File: src/rtl/day5_pkg.sv
// Shared constants and state encoding for the day-5 input parser.
package day5_pkg;
    localparam int WIDTH     = 50;
    localparam int NUM_RANGE = 182;
    localparam int NUM_ID    = 1000;
    localparam int RA_W      = 8;
    localparam int IA_W      = 10;

    localparam logic [7:0] CH_0    = 8'h30;
    localparam logic [7:0] CH_9    = 8'h39;
    localparam logic [7:0] CH_DASH = 8'h2D;
    localparam logic [7:0] CH_LF   = 8'h0A;
    localparam logic [7:0] CH_CR   = 8'h0D;

    typedef enum logic [2:0] {
        S_IDLE,
        S_R_LO,
        S_R_HI,
        S_ID,
        S_DONE
    } state_t;
endpackage

File: src/rtl/day_5_dec_acc.sv
// Decimal accumulator: acc*10 + digit, wrapping modulo 2^WIDTH.
module day_5_dec_acc #(
    parameter int WIDTH = day5_pkg::WIDTH
) (
    input  logic             clk,
    input  logic             rst,
    input  logic             clear,
    input  logic             digit_en,
    input  logic [3:0]       digit,
    output logic [WIDTH-1:0] acc_next,
    output logic [WIDTH-1:0] acc
);
    import day5_pkg::*;

    always_comb begin
        acc_next = acc;
        if (clear) begin
            acc_next = '0;
        end else if (digit_en) begin
            acc_next = (acc << 3) + (acc << 1) + WIDTH'(digit);
        end
    end

    always_ff @(posedge clk or posedge rst) begin
        if (rst) begin
            acc <= '0;
        end else begin
            acc <= acc_next;
        end
    end
endmodule

File: src/rtl/day_5_parser.sv
// Byte-stream loader: decodes "lo-hi" range lines, a blank separator, then IDs,
// and writes them into the range and ID memories for the check stage.
module day_5_parser #(
    parameter int WIDTH     = day5_pkg::WIDTH,
    parameter int NUM_RANGE = day5_pkg::NUM_RANGE,
    parameter int NUM_ID    = day5_pkg::NUM_ID,
    parameter int RA_W      = day5_pkg::RA_W,
    parameter int IA_W      = day5_pkg::IA_W
) (
    input  logic             clk,
    input  logic             rst,
    input  logic             start,
    input  logic             in_valid,
    output logic             in_ready,
    input  logic [7:0]       in_data,
    input  logic             in_last,
    output logic             range_we,
    output logic [RA_W-1:0]  range_addr,
    output logic [WIDTH-1:0] range_start,
    output logic [WIDTH-1:0] range_end,
    output logic             id_we,
    output logic [IA_W-1:0]  id_addr,
    output logic [WIDTH-1:0] id_value,
    output logic [RA_W-1:0]  num_ranges,
    output logic [IA_W-1:0]  num_ids,
    output logic             done,
    output logic             error
);
    import day5_pkg::*;

    state_t           state, state_next;
    logic             digit_flag;
    logic [WIDTH-1:0] lo, acc, acc_next, wr_val;
    logic             is_digit, is_dash, is_lf, is_cr;
    logic             acc_clr, acc_en, flag_set, flag_clr, lo_load;
    logic             do_range, do_id, bad, clear_all;
    logic             range_full, id_full;

    assign is_digit   = (in_data >= CH_0) && (in_data <= CH_9);
    assign is_dash    = (in_data == CH_DASH);
    assign is_lf      = (in_data == CH_LF);
    assign is_cr      = (in_data == CH_CR);
    assign range_full = (num_ranges == RA_W'(NUM_RANGE));
    assign id_full    = (num_ids == IA_W'(NUM_ID));
    // a flush on a final digit must include that digit
    assign wr_val     = is_digit ? acc_next : acc;

    day_5_dec_acc #(.WIDTH(WIDTH)) u_acc (
        .clk      (clk),
        .rst      (rst),
        .clear    (acc_clr),
        .digit_en (acc_en),
        .digit    (in_data[3:0]),
        .acc_next (acc_next),
        .acc      (acc)
    );

    always_comb begin
        state_next = state;
        in_ready   = 1'b0;
        acc_clr    = 1'b0;
        acc_en     = 1'b0;
        flag_set   = 1'b0;
        flag_clr   = 1'b0;
        lo_load    = 1'b0;
        do_range   = 1'b0;
        do_id      = 1'b0;
        bad        = 1'b0;
        clear_all  = 1'b0;
        case (state)
            S_IDLE, S_DONE: begin
                if (start) begin
                    state_next = S_R_LO;
                    clear_all  = 1'b1;
                    acc_clr    = 1'b1;
                    flag_clr   = 1'b1;
                end
            end
            default: begin
                in_ready = 1'b1;
                if (in_valid) begin
                    if (is_digit) begin
                        acc_en   = 1'b1;
                        flag_set = 1'b1;
                    end else if (is_dash) begin
                        if (state == S_R_LO && digit_flag) begin
                            lo_load    = 1'b1;
                            acc_clr    = 1'b1;
                            flag_clr   = 1'b1;
                            state_next = S_R_HI;
                        end else begin
                            bad = 1'b1;
                        end
                    end else if (is_lf) begin
                        if (state == S_R_LO) begin
                            if (digit_flag) bad = 1'b1;
                            else            state_next = S_ID;
                        end else if (state == S_R_HI) begin
                            if (digit_flag) begin
                                do_range   = 1'b1;
                                acc_clr    = 1'b1;
                                flag_clr   = 1'b1;
                                state_next = S_R_LO;
                            end else begin
                                bad = 1'b1;
                            end
                        end else if (digit_flag) begin
                            do_id    = 1'b1;
                            acc_clr  = 1'b1;
                            flag_clr = 1'b1;
                        end
                    end else if (!is_cr) begin
                        bad = 1'b1;
                    end

                    if (in_last) begin
                        if (is_digit && state == S_R_HI) do_range = 1'b1;
                        if (is_digit && state == S_ID)   do_id    = 1'b1;
                        // a "lo" with no '-' left dangling at end of file
                        if (state == S_R_LO && (is_digit || (is_cr && digit_flag))) bad = 1'b1;
                        state_next = S_DONE;
                    end

                    if (bad) begin
                        do_range   = 1'b0;
                        do_id      = 1'b0;
                        state_next = S_DONE;
                    end
                end
            end
        endcase
    end

    always_ff @(posedge clk or posedge rst) begin
        if (rst) begin
            state       <= S_IDLE;
            digit_flag  <= 1'b0;
            lo          <= '0;
            range_we    <= 1'b0;
            range_addr  <= '0;
            range_start <= '0;
            range_end   <= '0;
            id_we       <= 1'b0;
            id_addr     <= '0;
            id_value    <= '0;
            num_ranges  <= '0;
            num_ids     <= '0;
            done        <= 1'b0;
            error       <= 1'b0;
        end else begin
            state    <= state_next;
            range_we <= 1'b0;
            id_we    <= 1'b0;
            done     <= (state_next == S_DONE);

            if (flag_set)      digit_flag <= 1'b1;
            else if (flag_clr) digit_flag <= 1'b0;

            if (lo_load) lo <= acc;

            if (clear_all) begin
                num_ranges <= '0;
                num_ids    <= '0;
                error      <= 1'b0;
            end

            if (do_range) begin
                if (range_full) begin
                    error <= 1'b1;
                end else begin
                    range_we    <= 1'b1;
                    range_addr  <= num_ranges;
                    range_start <= lo;
                    range_end   <= wr_val;
                    num_ranges  <= num_ranges + 1'b1;
                end
            end

            if (do_id) begin
                if (id_full) begin
                    error <= 1'b1;
                end else begin
                    id_we    <= 1'b1;
                    id_addr  <= num_ids;
                    id_value <= wr_val;
                    num_ids  <= num_ids + 1'b1;
                end
            end

            if (bad) error <= 1'b1;
        end
    end
endmodule
File: config.mk
export PLATFORM = ihp-sg13g2
export DESIGN_NAME = day_5_parser
export DESIGN_NICKNAME = d
export VERILOG_FILES = /design/src/rtl/day5_pkg.sv /design/src/rtl/day_5_dec_acc.sv /design/src/rtl/day_5_parser.sv
export SDC_FILE = /design/constraint.sdc
export NUM_CORES = 1
export LEC_CHECK = 0
export ABC_AREA = 1
export BUFFER_PORTS_ARGS = -buffer_cell sg13g2_buf_2
export CAP_MARGIN = 10
export CORE_ASPECT_RATIO = 1.5
export CORE_MARGIN = 22
export CORE_UTILIZATION = 58
export CTS_CLUSTER_SIZE = 7
export DETAILED_ROUTE_END_ITERATION = 12
export PLACE_DENSITY = 0.89
export SYNTH_ARGS = -nofsm -noshare
export SYNTH_HDL_FRONTEND = slang
export SYNTH_SLANG_ARGS = --single-unit
File: constraint.sdc
create_clock -name clk -period 7.5 [get_ports clk]
set_clock_uncertainty 0.1 [all_clocks]
set_input_delay 1.5 -clock clk [delete_from_list [all_inputs] [get_ports clk]]
set_output_delay 1.5 -clock clk [all_outputs]
set_load 0.05 [all_outputs]
# After elaboration in Yosys (flattened, before gate mapping)
# Cells that the tools add are included.
# totals
ff_bits	294
romBits	0
latchBits	0
ramBits	0
n_memories	0
out_inout_bits	191
# op_classes
n_reduce_logical	12
shift	0
muxes	86
div	0
addsub	4
n_eq_ne	10
multipliers	0
bitwise	2
magnitude_cmp	2
# ops
cell	n
2-to-1 mux 50 bit	3
2-to-1 mux 1 bit	64
adder 50 x 4 -> 50 bit	1
adder 50 bit	1
2-to-1 mux 3 bit	13
2-to-1 mux 10 bit	3
2-to-1 mux 8 bit	3
equality test 8 x 4 -> 1 bit (second input constant)	2
adder 10 x 1 -> 10 bit (second input constant)	1
equality test 10 bit (second input constant)	1
adder 8 x 1 -> 8 bit (second input constant)	1
equality test 8 x 6 -> 1 bit (second input constant)	1
equality test 8 bit (second input constant)	1
greater-or-equal comparator 8 x 6 -> 1 bit (second input constant)	1
less-or-equal comparator 8 x 6 -> 1 bit (second input constant)	1
equality test 3 x 2 -> 1 bit (second input constant)	2
equality test 3 bit (second input constant)	2
logical AND 1 bit	6
AND reduction 2 bit	2
equality test 3 x 1 -> 1 bit (second input constant)	1
logical NOT 3 bit	1
NOT 1 bit	2
nonzero test 2 bit	1
OR reduction 2 bit	1
logical OR 1 bit	1

# Logic depth before layout (Yosys ltp)
# Gate-level depths: netlist (run 1).
# logic_depth
depth_word	17
ltp_mapped	41

# Hierarchy
# From an unflattened synthesis (run 1), not the netlist that was laid out.
# hier_totals
cells_unflattened	1853
hier_area_um2	28985.0
# by_module_without_submodules
module	area_per_inst_um2	cells_each	instances
day_5_parser	19515.6	1058	1
day_5_dec_acc	9469.4	795	1

# Least setup slack after synthesis (run 1)
# Ideal clock, no wire load.
# synth_path
path_kind	input-to-reg
startpoint	input port in_data[1]
endpoint	register id_value[48]
arrival_ns	3.570
setup_slack_ns	3.712
path_stages	37
setup_time_ns	0.118
cell_sequence	nand2_2 o21ai_1 nor2b_2 nand3_1 nand2_2 nand3_1 nand2_2 nand3_1 nand2_2 nand2_2 nand2_2 nand2_1 nand2_2 nand2_2 nand2_2 nand2_1 nand2_2 nand2_2 nand2_2 nand2_2 nand2_2 nand2_2 nand2_2 nand2_2 nand2_2 nand2_1 nand2_2 nand2_2 nand2b_2 nand2_2 nand2_2 nand2_1 nand2_2 nand3_1 nand3_1 nand3_1 nand2_1
# synth_between
elab_chain_len	13
# synth_lines
item	line	source
from (decl)	day_5_parser.sv:15	input logic [7:0] in_data,
equality test 8 x 4 -> 1 bit	day_5_parser.sv:42	assign is_cr = (in_data == CH_CR);
2-to-1 mux 1 bit	day_5_parser.sv:112	end else if (!is_cr) begin
2-to-1 mux 1 bit	day_5_parser.sv:94	end else if (is_lf) begin
2-to-1 mux 1 bit	day_5_parser.sv:85	end else if (is_dash) begin
2-to-1 mux 1 bit	day_5_parser.sv:82	if (is_digit) begin
2-to-1 mux 1 bit	day_5_parser.sv:120	if (state == S_R_LO && (is_digit || (is_cr && digit_flag))) bad = 1'b1;
2-to-1 mux 1 bit	day_5_parser.sv:116	if (in_last) begin
2-to-1 mux 1 bit	day_5_parser.sv:81	if (in_valid) begin
2-to-1 mux 1 bit	day_5_parser.sv:70	case (state)
2-to-1 mux 1 bit	day_5_parser.sv:124	if (bad) begin
2-to-1 mux 1 bit	day_5_parser.sv:81	
2-to-1 mux 1 bit	day_5_parser.sv:70	
AND reduction 2 bit (no line)	n/a	
to (signal assigned)	day_5_parser.sv:185	id_value <= wr_val;
to (decl)	day_5_parser.sv:23	output logic [WIDTH-1:0] id_value,
# Several ways; a longest one is shown, not always the timed one. The select of a mux whose other input is x is not followed.
# A chain may end at the register's enable or synchronous reset.

# Worst setup path in the final report (run 1)
# layout_path
startpoint	input port in_data[3]
endpoint	register id_value[22]
# The elaborated chain is that of the path after synthesis.

==> results of run 1 <==
## registers in the layout (all words and copies together) (netlist names)
name,cells
range_end,50
done,1
id_value,50
state,3
error,1
num_ranges,8
digit_flag,1
u_acc.acc,50
id_addr,10
lo,50
range_addr,8
range_we,1
num_ids,10
range_start,50
id_we,1
## per-layer routing
| metal | vias to the layer above | GRT usage (%) |
|---|---|---|
| Metal1 | 6743 | - |
| Metal2 | 6414 | 31.3 |
| Metal3 | 561 | 14.5 |
| Metal4 | 4 | 0.537 |
| Metal5 | - | 0 |
## cell type report
cell class              instances  area (µm²)
fillers                      2161       15100
flip-flops and latches        294       14400
multi-input cells            1230       11500
inverters                     196        1090
clock buffers                  57        2390
repair buffers                339        2830
## synth_stat cells (3+ instances only)
library cell,n
nor2_1,214
o21ai_1,180
xor2_1,44
inv_1,192
nand4_1,5
buf_1,89
mux2_1,52
a221oi_1,3
and2_1,15
a21o_1,4
nand2_2,62
buf_8,10
a22oi_1,12
dfrbpq_1,294
nand2b_2,3
nor2b_1,28
nand2b_1,8
a21oi_1,224
nand3b_1,4
inv_4,3
nor3_1,17
nand3_1,66
nor4_1,6
xnor2_1,43
buf_2,5
nand2_1,235
## through the flow
stage	setup WS (ps)	utilization (%)	hold WS (ps)	instance area [µm²]
2_1_floorplan	733	-	168	27900
3_3_place_gp	2950	63.0	179	29800
3_5_place_dp	2700	63.0	183	29800
4_1_cts	3040	68.0	191	32200
5_1_grt	2750	68.0	204	32200
6_report	2960	68.0	190	32200
## worst reg2reg max path, delay by kind of cell (launching register included)
| kind | cells | stage delay, ps |
|---|---|---|
| AOI/OAI and AO/OA | 1 | 160 |
| DFF | 1 | 270 |
| and+or+nand+nor | 36 | 2480 |
## power groups by stage
stage	sequential, mW	clock (mW)	combinational (mW)
after floorplan	2.18	0	0.0397
after global placement	2.15	0	0.0712
after detailed placement	2.15	0	0.0738
after CTS	2.13	1.50	0.0747
after global routing	2.13	1.56	0.0818
final	2.13	1.50	0.0749
## cells by family after synthesis
family / Yosys count
xor+xnor: 87
buf+inv: 300
flops: 294
mux: 52
compound gates: 423
simple gates: 668
## path summary, 6_finish.rpt
check	startpoint	to	slack [ps]
worst max register to register	u_acc.acc[0]	id_value[48]	4360
max in group asynchronous	rst	lo[32]	4570
worst max-delay path	in_data[3]	id_value[22]	2960
worst min-delay path	range_addr[4]	range_addr[4]	190
min in group asynchronous	rst	range_start[14]	1530
worst min register to register	range_addr[4]	range_addr[4]	190
==> results.py, run 1 <==
metrics = {
    "timing": {
        "final_max_slew_viol_count": 0,
        "worst-slew-pin-transition_ps": 836,
        "fin_crit_ps": 4540,
        "fin_crit_sh_pct": 60.5,
        "rsz0062_at_grt": "no",
        "slew_headroom_pct": 66.6,
        "hold_violations": 0,
        "setup_tns_ps": 0,
        "timing.fmax_ghz": 0.220,
        "setup_viol": 0,
        "drv_fanout": 0,
    },
    "power_and_ir_drop": {
        "power_mw": 3.71,
        "p_sw_share_pct": 14.9,
        "p_leak_nw": 1170,
        "switchingPower_uw": 552,
        "intPower_mw": 3.15,
        "seqPwrFrac_pct": 57.4,
        "clkPwrFrac_pct": 40.5,
        "vdd_drop_max_mv": 1.74,
        "combinationalPowerShare_pct": 2.0,
        "powerDensity_mw_per_mm2": 115,
    },
    "global_routing": {
        "grt-ovfl-total": 0,
        "grt_pass1_vias": 13078,
        "grt_util_all_layers_pct": 11.0,
        "grt_pass1_wl_mm": 91.6,
        "grt_max_degree": 9,
        "antenna_found_initial": 0,
    },
    "synthesis": {
        "synth_compound_area_share_pct": 13.9,
        "synth_top_area_share_pct": 51.5,
        "synth_simple_gate_area_share_pct": 19.4,
        "syn_inst": 1824,
        "synth.top_cells.by_area": "dfrbpq_1 52%, a21oi_1 7.3%, nand2_1 6.1%",
        "avgSynthCellArea_um2": 15.3,
        "synth.area.mux_share_pct": 3.38,
        "synth_top_area_cell": "dfrbpq_1",
        "yosysSeqAreaShare_pct": 51.5,
        "syn-num-nets": 1837,
        "yosys_register_bits": 294,
        "ys_warn_count": 1,
        "ys.flop_type": "dfrbpq_1",
        "synthXorXnorAreaFrac_pct": 4.52,
        "ys_types": 30,
        "synthesis.area_mm2": 0.0279,
        "synth_comb_area_leader": "simple AND/OR/NAND/NOR gates",
    },
    "place": {
        "place_congestion": 0.562,
        "dp_hpwl_mm": 46.0,
        "dp_cells": 2059,
        "numPortBuffers": 203,
    },
    "clocking": {
        "cts_buffers": 51,
        "cts_max_level": 3,
        "clk_latency_ps": 330,
        "clock-sinks": 294,
        "cts_tree": "done",
        "ctsResizeCount": 0,
        "cts_hold_buf": 0,
        "cts_root_buffer": "buf_8",
        "cts_setup_buffers": 0,
        "cts.path.max_buffers": 3,
        "clkTransAtPathRegs_ps": 30,
    },
    "critical_path": {
        "endpoint_kind": "flop",
        "r2r_cells": 37,
        "crit_path_frequent_cell": "buf_1",
        "cp_slowest_cell": "nor4_1",
        "start_kind": "primary input",
        "crit_path_max_fanout": 8,
        "crit_type": "in2reg",
        "cp.arrival_ps": 4630,
        "path_depth": 17,
        "critPathMaxStageDelay_ps": 680,
        "path_buf_inv": 9,
        "critPathTopFamily": "simple AND/OR/NAND/NOR gates",
        "crit_required_ps": 7600,
        "cp_cell_sequence": "buf_2 > nand2_1 > inv_1 > nor4_1 > nand2_1 > inv_2 > nand4_1 > nand2_1 > nand2_2 > inv_4 > buf_1 > buf_1 > buf_1 > buf_1 > buf_1 > nor2_1 > a21oi_1",
    },
    "floorplanning": {
        "core_mm2": 0.0474,
        "pin_count": 204,
        "dieArea_mm2": 0.0698,
        "initial_utilization_pct": 59.0,
        "die_w_um": 223,
        "tap_cells": 0,
        "die_y_um": 313,
        "rows": 70,
    },
    "run_status": {
        "run_status": "finished clean",
    },
    "route": {
        "wl_metal2_mm": 33.2,
        "avgRoutedWirePerCell_um": 28.1,
        "detail-route-antenna-nets": 0,
        "dr_wl_metal3_mm": 22.6,
        "vias": 13722,
        "drcViolationCount": 0,
        "drt_iter0_markers": 988,
        "wl_metal4_mm": 3.59,
        "wl_mm": 59.5,
        "drt_pass1_iterations": 5,
        "viasPerCell": 6.48,
        "top_layer": "Metal5",
    },
    "run": {
        "maxCapViolations": 0,
    },
    "finish": {
        "final_common_cell": "dfrbpq_1",
        "stdcell_count": 2116,
        "areaGrowthSynthToFinish_pct": 15.4,
        "final_cell_mix": "294 x dfrbpq_1, 235 x nand2_1, 224 x a21oi_1",
        "drive_above_1_share_pct": 15.6,
        "final_net_count": 2125,
        "diodes": 0,
    },
    "worst_hold_path": {
        "min_path_type": "reg2reg",
        "whs_path_depth": 2,
    },
}
Note: power is estimated with default switching activity, not from simulation.
==> inputs of run 2 (changes only) <==
ABC_AREA = 0   (was 1)
CORE_UTILIZATION = 54   (was 58)
PLACE_DENSITY = 0.85   (was 0.89)
clock period = 3.8 ns   (was 7.5 ns; I/O delays follow)
==> run 2 against run 1 <==
  * Critical path depth decreased by 2
  * Worst hold slack worse by 11 ps
  * First-iteration DRC count rose by 49%
  * Non-clock buffer count up 123
  * Utilization is 6.6 points lower
  * Setup slack got worse by 2200 ps
  * Sequential power is 97% higher
  * Clock-buffer cell count stayed put
  * Cell count rose by 17%
  * Synthesized area rose by 21%
==> results.py, run 2 <==
metrics = {
    "synthesis": {
        "yosysSeqAreaShare_pct": 42.7,
        "ys_top_cells_by_count": "294 x dfrbpq_1, 285 x o21ai_1, 278 x nand2_1, 162 x mux2_1, 158 x buf_1",
        "ys_types": 37,
        "synthXorXnorAreaFrac_pct": 4.78,
        "synth_top_area_share_pct": 42.7,
        "avgSynthCellArea_um2": 15.2,
        "synth_compound_area_share_pct": 15.1,
        "syn-num-nets": 2224,
        "synth_simple_gate_area_share_pct": 20.6,
        "yosys_register_bits": 294,
        "syn_inst": 2211,
        "synth.most_common_cell": "dfrbpq_1",
        "synthesis.area_mm2": 0.0337,
        "ys.flop_type": "dfrbpq_1",
        "synth.top_cells.by_area": "dfrbpq_1 43%, mux2_1 8.7%, o21ai_1 7.7%",
        "synth_comb_area_leader": "simple AND/OR/NAND/NOR gates",
        "ys_warn_count": 1,
        "synth_top_area_cell": "dfrbpq_1",
        "synth.area.mux_share_pct": 8.72,
    },
    "finish": {
        "final_net_count": 2495,
        "drive_above_1_share_pct": 11.9,
        "areaGrowthSynthToFinish_pct": 12.1,
        "multiInputGateArea_mm2": 0.0166,
        "nFillCells": 3076,
        "stdcell_count": 2486,
        "diodes": 0,
        "final_cell_mix": "294 x dfrbpq_1, 285 x o21ai_1, 278 x nand2_1",
        "seq_area_mm2": 0.0144,
        "final_common_cell": "dfrbpq_1",
    },
    "worst_hold_path": {
        "whs_path_depth": 2,
        "min_path_type": "reg2reg",
    },
    "route": {
        "wl_metal4_mm": 7.53,
        "drcViolationCount": 0,
        "wl_metal2_mm": 39.9,
        "vias": 17316,
        "viasPerCell": 6.97,
        "dr_wl_metal3_mm": 28.1,
        "wl_mm": 75.6,
        "avgRoutedWirePerCell_um": 30.4,
        "drt_iter0_markers": 1468,
        "detail-route-antenna-nets": 0,
        "drt_pass1_iterations": 5,
    },
    "global_routing": {
        "grt_pass1_vias": 16270,
        "grt_max_degree": 9,
        "grt-ovfl-total": 0,
        "antenna_found_initial": 0,
        "grt_util_all_layers_pct": 11.2,
        "grt_pass1_wl_mm": 115,
    },
    "floorplanning": {
        "initial_utilization_pct": 54.8,
        "dieArea_mm2": 0.0868,
        "die_y_um": 350,
        "rows": 80,
        "die_w_um": 248,
        "pin_count": 204,
        "tap_cells": 0,
        "core_mm2": 0.0615,
    },
    "power_and_ir_drop": {
        "clkPwrFrac_pct": 42.2,
        "powerDensity_mw_per_mm2": 199,
        "intPower_mw": 6.40,
        "switchingPower_mw": 1.11,
        "vdd_drop_max_mv": 4.90,
        "p_leak_nw": 1740,
        "seqPwrFrac_pct": 55.8,
        "power_mw": 7.51,
        "combinationalPowerShare_pct": 2.0,
        "p_sw_share_pct": 14.8,
    },
    "clocking": {
        "ctsResizeCount": 0,
        "cts.path.max_buffers": 3,
        "cts_setup_buffers": 0,
        "cts_buffers": 51,
        "cts_hold_buf": 0,
        "clkTransAtPathRegs_ps": 30,
        "cts_max_level": 3,
        "cts_tree": "done",
        "cts_root_buffer": "buf_16",
        "clk_latency_ps": 280,
        "clock-sinks": 294,
    },
    "critical_path": {
        "endpoint_kind": "flop",
        "start_kind": "flop",
        "cp_slowest_cell": "a221oi_1",
        "cp_cell_sequence": "buf_1 > buf_1 > buf_1 > inv_1 > a21o_1 > a22oi_1 > o21ai_1 > a21o_1 > a221oi_1 > a21o_1 > a21oi_1 > o21ai_1 > a21oi_1 > nor3_1 > o21ai_1",
        "critPathMaxStageDelay_ps": 350,
        "cp.arrival_ps": 3090,
        "crit_required_ps": 3850,
        "r2r_cells": 15,
        "crit_type": "reg2reg",
        "crit_path_max_fanout": 8,
    },
    "timing": {
        "setup_tns_ps": 0,
        "fin_crit_ps": 3040,
        "final_max_slew_viol_count": 0,
        "worst-slew-pin-transition_ps": 521,
        "drv_fanout": 0,
        "timing.fmax_ghz": 0.329,
        "fin_crit_sh_pct": 80.1,
        "rsz0062_at_grt": "no",
        "setup_viol": 0,
        "slew_headroom_pct": 79.2,
        "hold_violations": 0,
    },
    "place": {
        "place_congestion": 0.556,
        "numPortBuffers": 203,
        "dp_hpwl_mm": 59.4,
        "dp_cells": 2429,
    },
    "run_status": {
        "run_status": "finished clean",
    },
    "run": {
        "maxCapViolations": 0,
    },
}
[run 2: layout make-up]
cell class	count	share of cell area, %
Inverter	80	1.18
Multi-Input combinational cell	1593	43.9
Sequential cell	294	38.1
Timing Repair Buffer	462	10.0
Clock buffer	57	6.84
[run 2: worst paths after layout]
kind / startpoint / end / slack (ps)
max in group asynchronous: rst / id_value[33] / 1910
min in group asynchronous: rst / range_start[9] / 920
worst max register to register: u_acc.acc[11] / range_end[41] / 760
worst min-delay path: range_end[23] / range_end[23] / 180
worst max-delay path: u_acc.acc[11] / range_end[41] / 760
worst min register to register: range_end[23] / range_end[23] / 180
[run 2: critical path, delay by kind of cell, from the launching register on]
family	cells	cell delay (ps)
buf+inv	4	670
flops	1	210
simple gates	1	220
compound gates	10	1710
[run 2: power groups by stage]
| stage | logic (mW) | registers (mW) | clock network (mW) |
|---|---|---|---|
| floorplan | 0.0905 | 4.25 | 0 |
| global placement | 0.145 | 4.22 | 0 |
| detailed placement | 0.150 | 4.22 | 0 |
| CTS | 0.152 | 4.19 | 3.18 |
| global route | 0.166 | 4.19 | 3.29 |
| finish | 0.152 | 4.19 | 3.17 |
[run 2: cells by family (layout without fill, tap and decap cells)]
family | count (synthesis) | count (layout)
muxes | 162 | 162
AOI/OAI and AO/OA | 520 | 520
xor gates and xnor gates | 111 | 111
buffers and inverters | 324 | 599
and+or+nand+nor | 800 | 800
DFF | 294 | 294
[run 2: through the flow]
step,setup slack (ps),utilization (%),cell area [µm²],hold slack (ps)
3_5_place_dp,538,57.2,35200,176
5_1_grt,518,61.4,37800,200
3_3_place_gp,572,57.2,35200,172
2_1_floorplan,226,-,33700,162
6_report,758,61.4,37800,179
4_1_cts,811,61.4,37800,183
[run 2: per-layer routing]
layer | vias up | track usage [%] | part of all wire (%)
Metal5 | - | 0 | 0.12
Metal3 | 999 | 14.3 | 37
Metal4 | 14 | 1.39 | 10
Metal1 | 8299 | - | -
Metal2 | 8004 | 31.4 | 53
==> inputs of run 3 (changes only) <==
clock period = 2.45 ns   (was 3.8 ns; I/O delays follow)
==> run 3 against run 2 <==
  * The run now ends with setup timing unresolved
  * Die area unchanged
  * Sequential power increased by 55%
  * Sequential share of layout area decreased by 2.0 points
  * Power increased by 55%
  * Utilization increased by 3.5 points
  * Worst hold slack improved by 3.8 ps
  * Largest power group unchanged
  * Flip-flop and latch count unchanged
  * Non-clock buffer count increased by 198
  * First-iteration DRC count increased by 16%
  * Via count increased by 6.1%
==> results.py, run 3 (same netlist as run 2, synthesis figures left out) <==
metrics = {
    "run_status": {
        "run_status": "finished with violations",
        "failed_checks": "setup timing",
    },
    "timing": {
        "fin_crit_ps": 2470,
        "fin_crit_sh_pct": 101,
        "final_max_slew_viol_count": 0,
        "hold_violations": 0,
        "rsz0062_at_grt": "yes",
        "fin_ws_ps": -24.5,
        "drv_fanout": 0,
        "slew_headroom_pct": 83.5,
        "setup_viol": 8,
        "worst-slew-pin-transition_ps": 414,
        "holdWs_ps": 183,
        "timing.fmax_ghz": 0.404,
    },
    "place": {
        "dp_cells": 2580,
        "dp_hpwl_mm": 62.5,
        "placed_cell_area_mm2": 0.0366,
        "numPortBuffers": 203,
        "place_congestion": 0.541,
    },
    "clocking": {
        "clk_latency_ps": 280,
        "clock-sinks": 294,
        "cts_max_level": 3,
        "cts_root_buffer": "buf_16",
        "clkTransAtPathRegs_ps": 20,
        "cts_tree": "done",
        "cts.path.max_buffers": 3,
        "cts_buffers": 51,
    },
    "critical_path": {
        "crit_required_ps": 2490,
        "critPathMaxStageDelay_ps": 210,
        "cp.arrival_ps": 2510,
        "endpoint_kind": "flop",
        "startpoint": "u_acc.acc[4]",
        "critPathTopFamily": "compound AO/OA/AOI/OAI gates",
        "worstSetupEndpoint": "id_value[34]",
        "rrSetupSlack_ps": -20,
        "start_kind": "flop",
        "r2r_end": "id_value[34]",
        "crit_type": "reg2reg",
        "path_buf_inv": 5,
        "r2r-start": "u_acc.acc[4]",
        "cp_cell_sequence": "buf_8 > nand2b_1 > buf_2 > mux2_1 > o21ai_1 > nand4_1 > a221oi_1 > buf_2 > o21ai_1 > nand4_1 > buf_8 > a21oi_2 > a21oi_2 > or4_1 > nand4_1 > buf_2 > a22oi_1",
        "path_depth": 17,
        "r2r_cells": 17,
        "cp_slowest_cell": "dfrbpq_2",
        "crit_path_max_fanout": 8,
    },
    "route": {
        "drt_pass1_iterations": 7,
        "wl_mm": 80.3,
        "vias": 18372,
        "drt_iter0_markers": 1709,
        "drcViolationCount": 0,
        "avgRoutedWirePerCell_um": 29.9,
        "detail-route-antenna-nets": 0,
        "viasPerCell": 6.85,
    },
    "floorplanning": {
        "die_y_um": 350,
        "die_w_um": 248,
        "rows": 80,
        "tap_cells": 0,
        "pin_count": 204,
        "core_mm2": 0.0615,
        "initial_utilization_pct": 54.8,
        "dieArea_mm2": 0.0868,
    },
    "power_and_ir_drop": {
        "p_leak_nw": 1640,
        "vdd_drop_max_mv": 7.35,
        "powerDensity_mw_per_mm2": 292,
    },
    "finish": {
        "fin_area_mm2": 0.0399,
        "stdcell_count": 2684,
        "final_net_count": 2693,
        "final_common_cell": "buf_1",
        "final_cell_mix": "352 x buf_1, 285 x o21ai_1, 285 x dfrbpq_1",
        "drive_above_1_share_pct": 16.2,
        "areaGrowthSynthToFinish_pct": 18.5,
        "diodes": 0,
    },
    "global_routing": {
        "antenna_found_initial": 0,
        "grt-ovfl-total": 0,
        "grt_util_all_layers_pct": 11.8,
        "grt_max_degree": 9,
        "grt_pass1_wl_mm": 120,
        "grt_pass1_vias": 16936,
    },
    "worst_hold_path": {
        "min_path_type": "reg2reg",
    },
    "run": {
        "maxCapViolations": 0,
    },
}
[run 3: cell types whose count changed in the layout (fill, tap and decap cells not counted), moves of 13 or more]
cell	previous run	this run
a21oi_1	120	107
a21oi_2	5	18
buf_1	244	352
buf_2	214	271
buf_4	2	22
buf_8	2	15
[run 3: what timing repair did]
item | in CTS | in global routing
hold buffers | 0 | 0
pin swaps | 3 | 68
endpoints found under the setup margin | 51 | 142
gates resized for setup | 16 | 68
setup buffers | 5 | 42
[run 3: area by class of cell]
cell class              instances  area (µm²)
fillers                      2936       21600
multi-input cells            1593       16800
flip-flops and latches        294       14400
repair buffers                660        5690
clock buffers                  57        2590
inverters                      80         448
[run 3: metal layers]
layer / track usage [%] / routed length [µm] / up-vias
Metal4: 2.47 / 9920 / 19
Metal2: 32.0 / 41100 / 8456
Metal5: 0 / 81 / -
Metal1: - / - / 8720
Metal3: 14.8 / 29100 / 1177
[run 3: stage by stage]
stage          setup WS, ps  TNS (ps)  power [mW]  utilization [%]
2_1_floorplan         -3.19     -3.19        6.71                -
3_3_place_gp          -85.3     -1110        6.79             59.4
3_5_place_dp           -194    -12100        6.80             59.4
6_report              -24.5     -99.0        11.7             64.9
4_1_cts               -16.8     -16.8        11.7             63.8
5_1_grt                -153     -6180        11.9             64.9
[run 3: worst min-delay path: stages (launching register included)]
cell and delay [ps]:
dfrbpq_1 170, nand2_1 40, o21ai_1 40
[run 3: worst min-delay path by stage]
stage,start,slack [ps],end,cells after the start
floorplan,lo[15],160,lo[15],2
global placement,id_value[4],170,id_value[4],2
detailed placement,range_end[16],180,range_end[16],2
CTS,range_end[16],180,range_end[16],2
global route,id_value[4],190,id_value[4],2
finish,range_end[16],180,range_end[16],2
[run 3: power breakdown]
part           total, mW  internal (mW)  switching [mW]
Combinational      0.257         0.0706           0.186
Clock               4.92           3.38            1.54
Sequential          6.51           6.49          0.0112
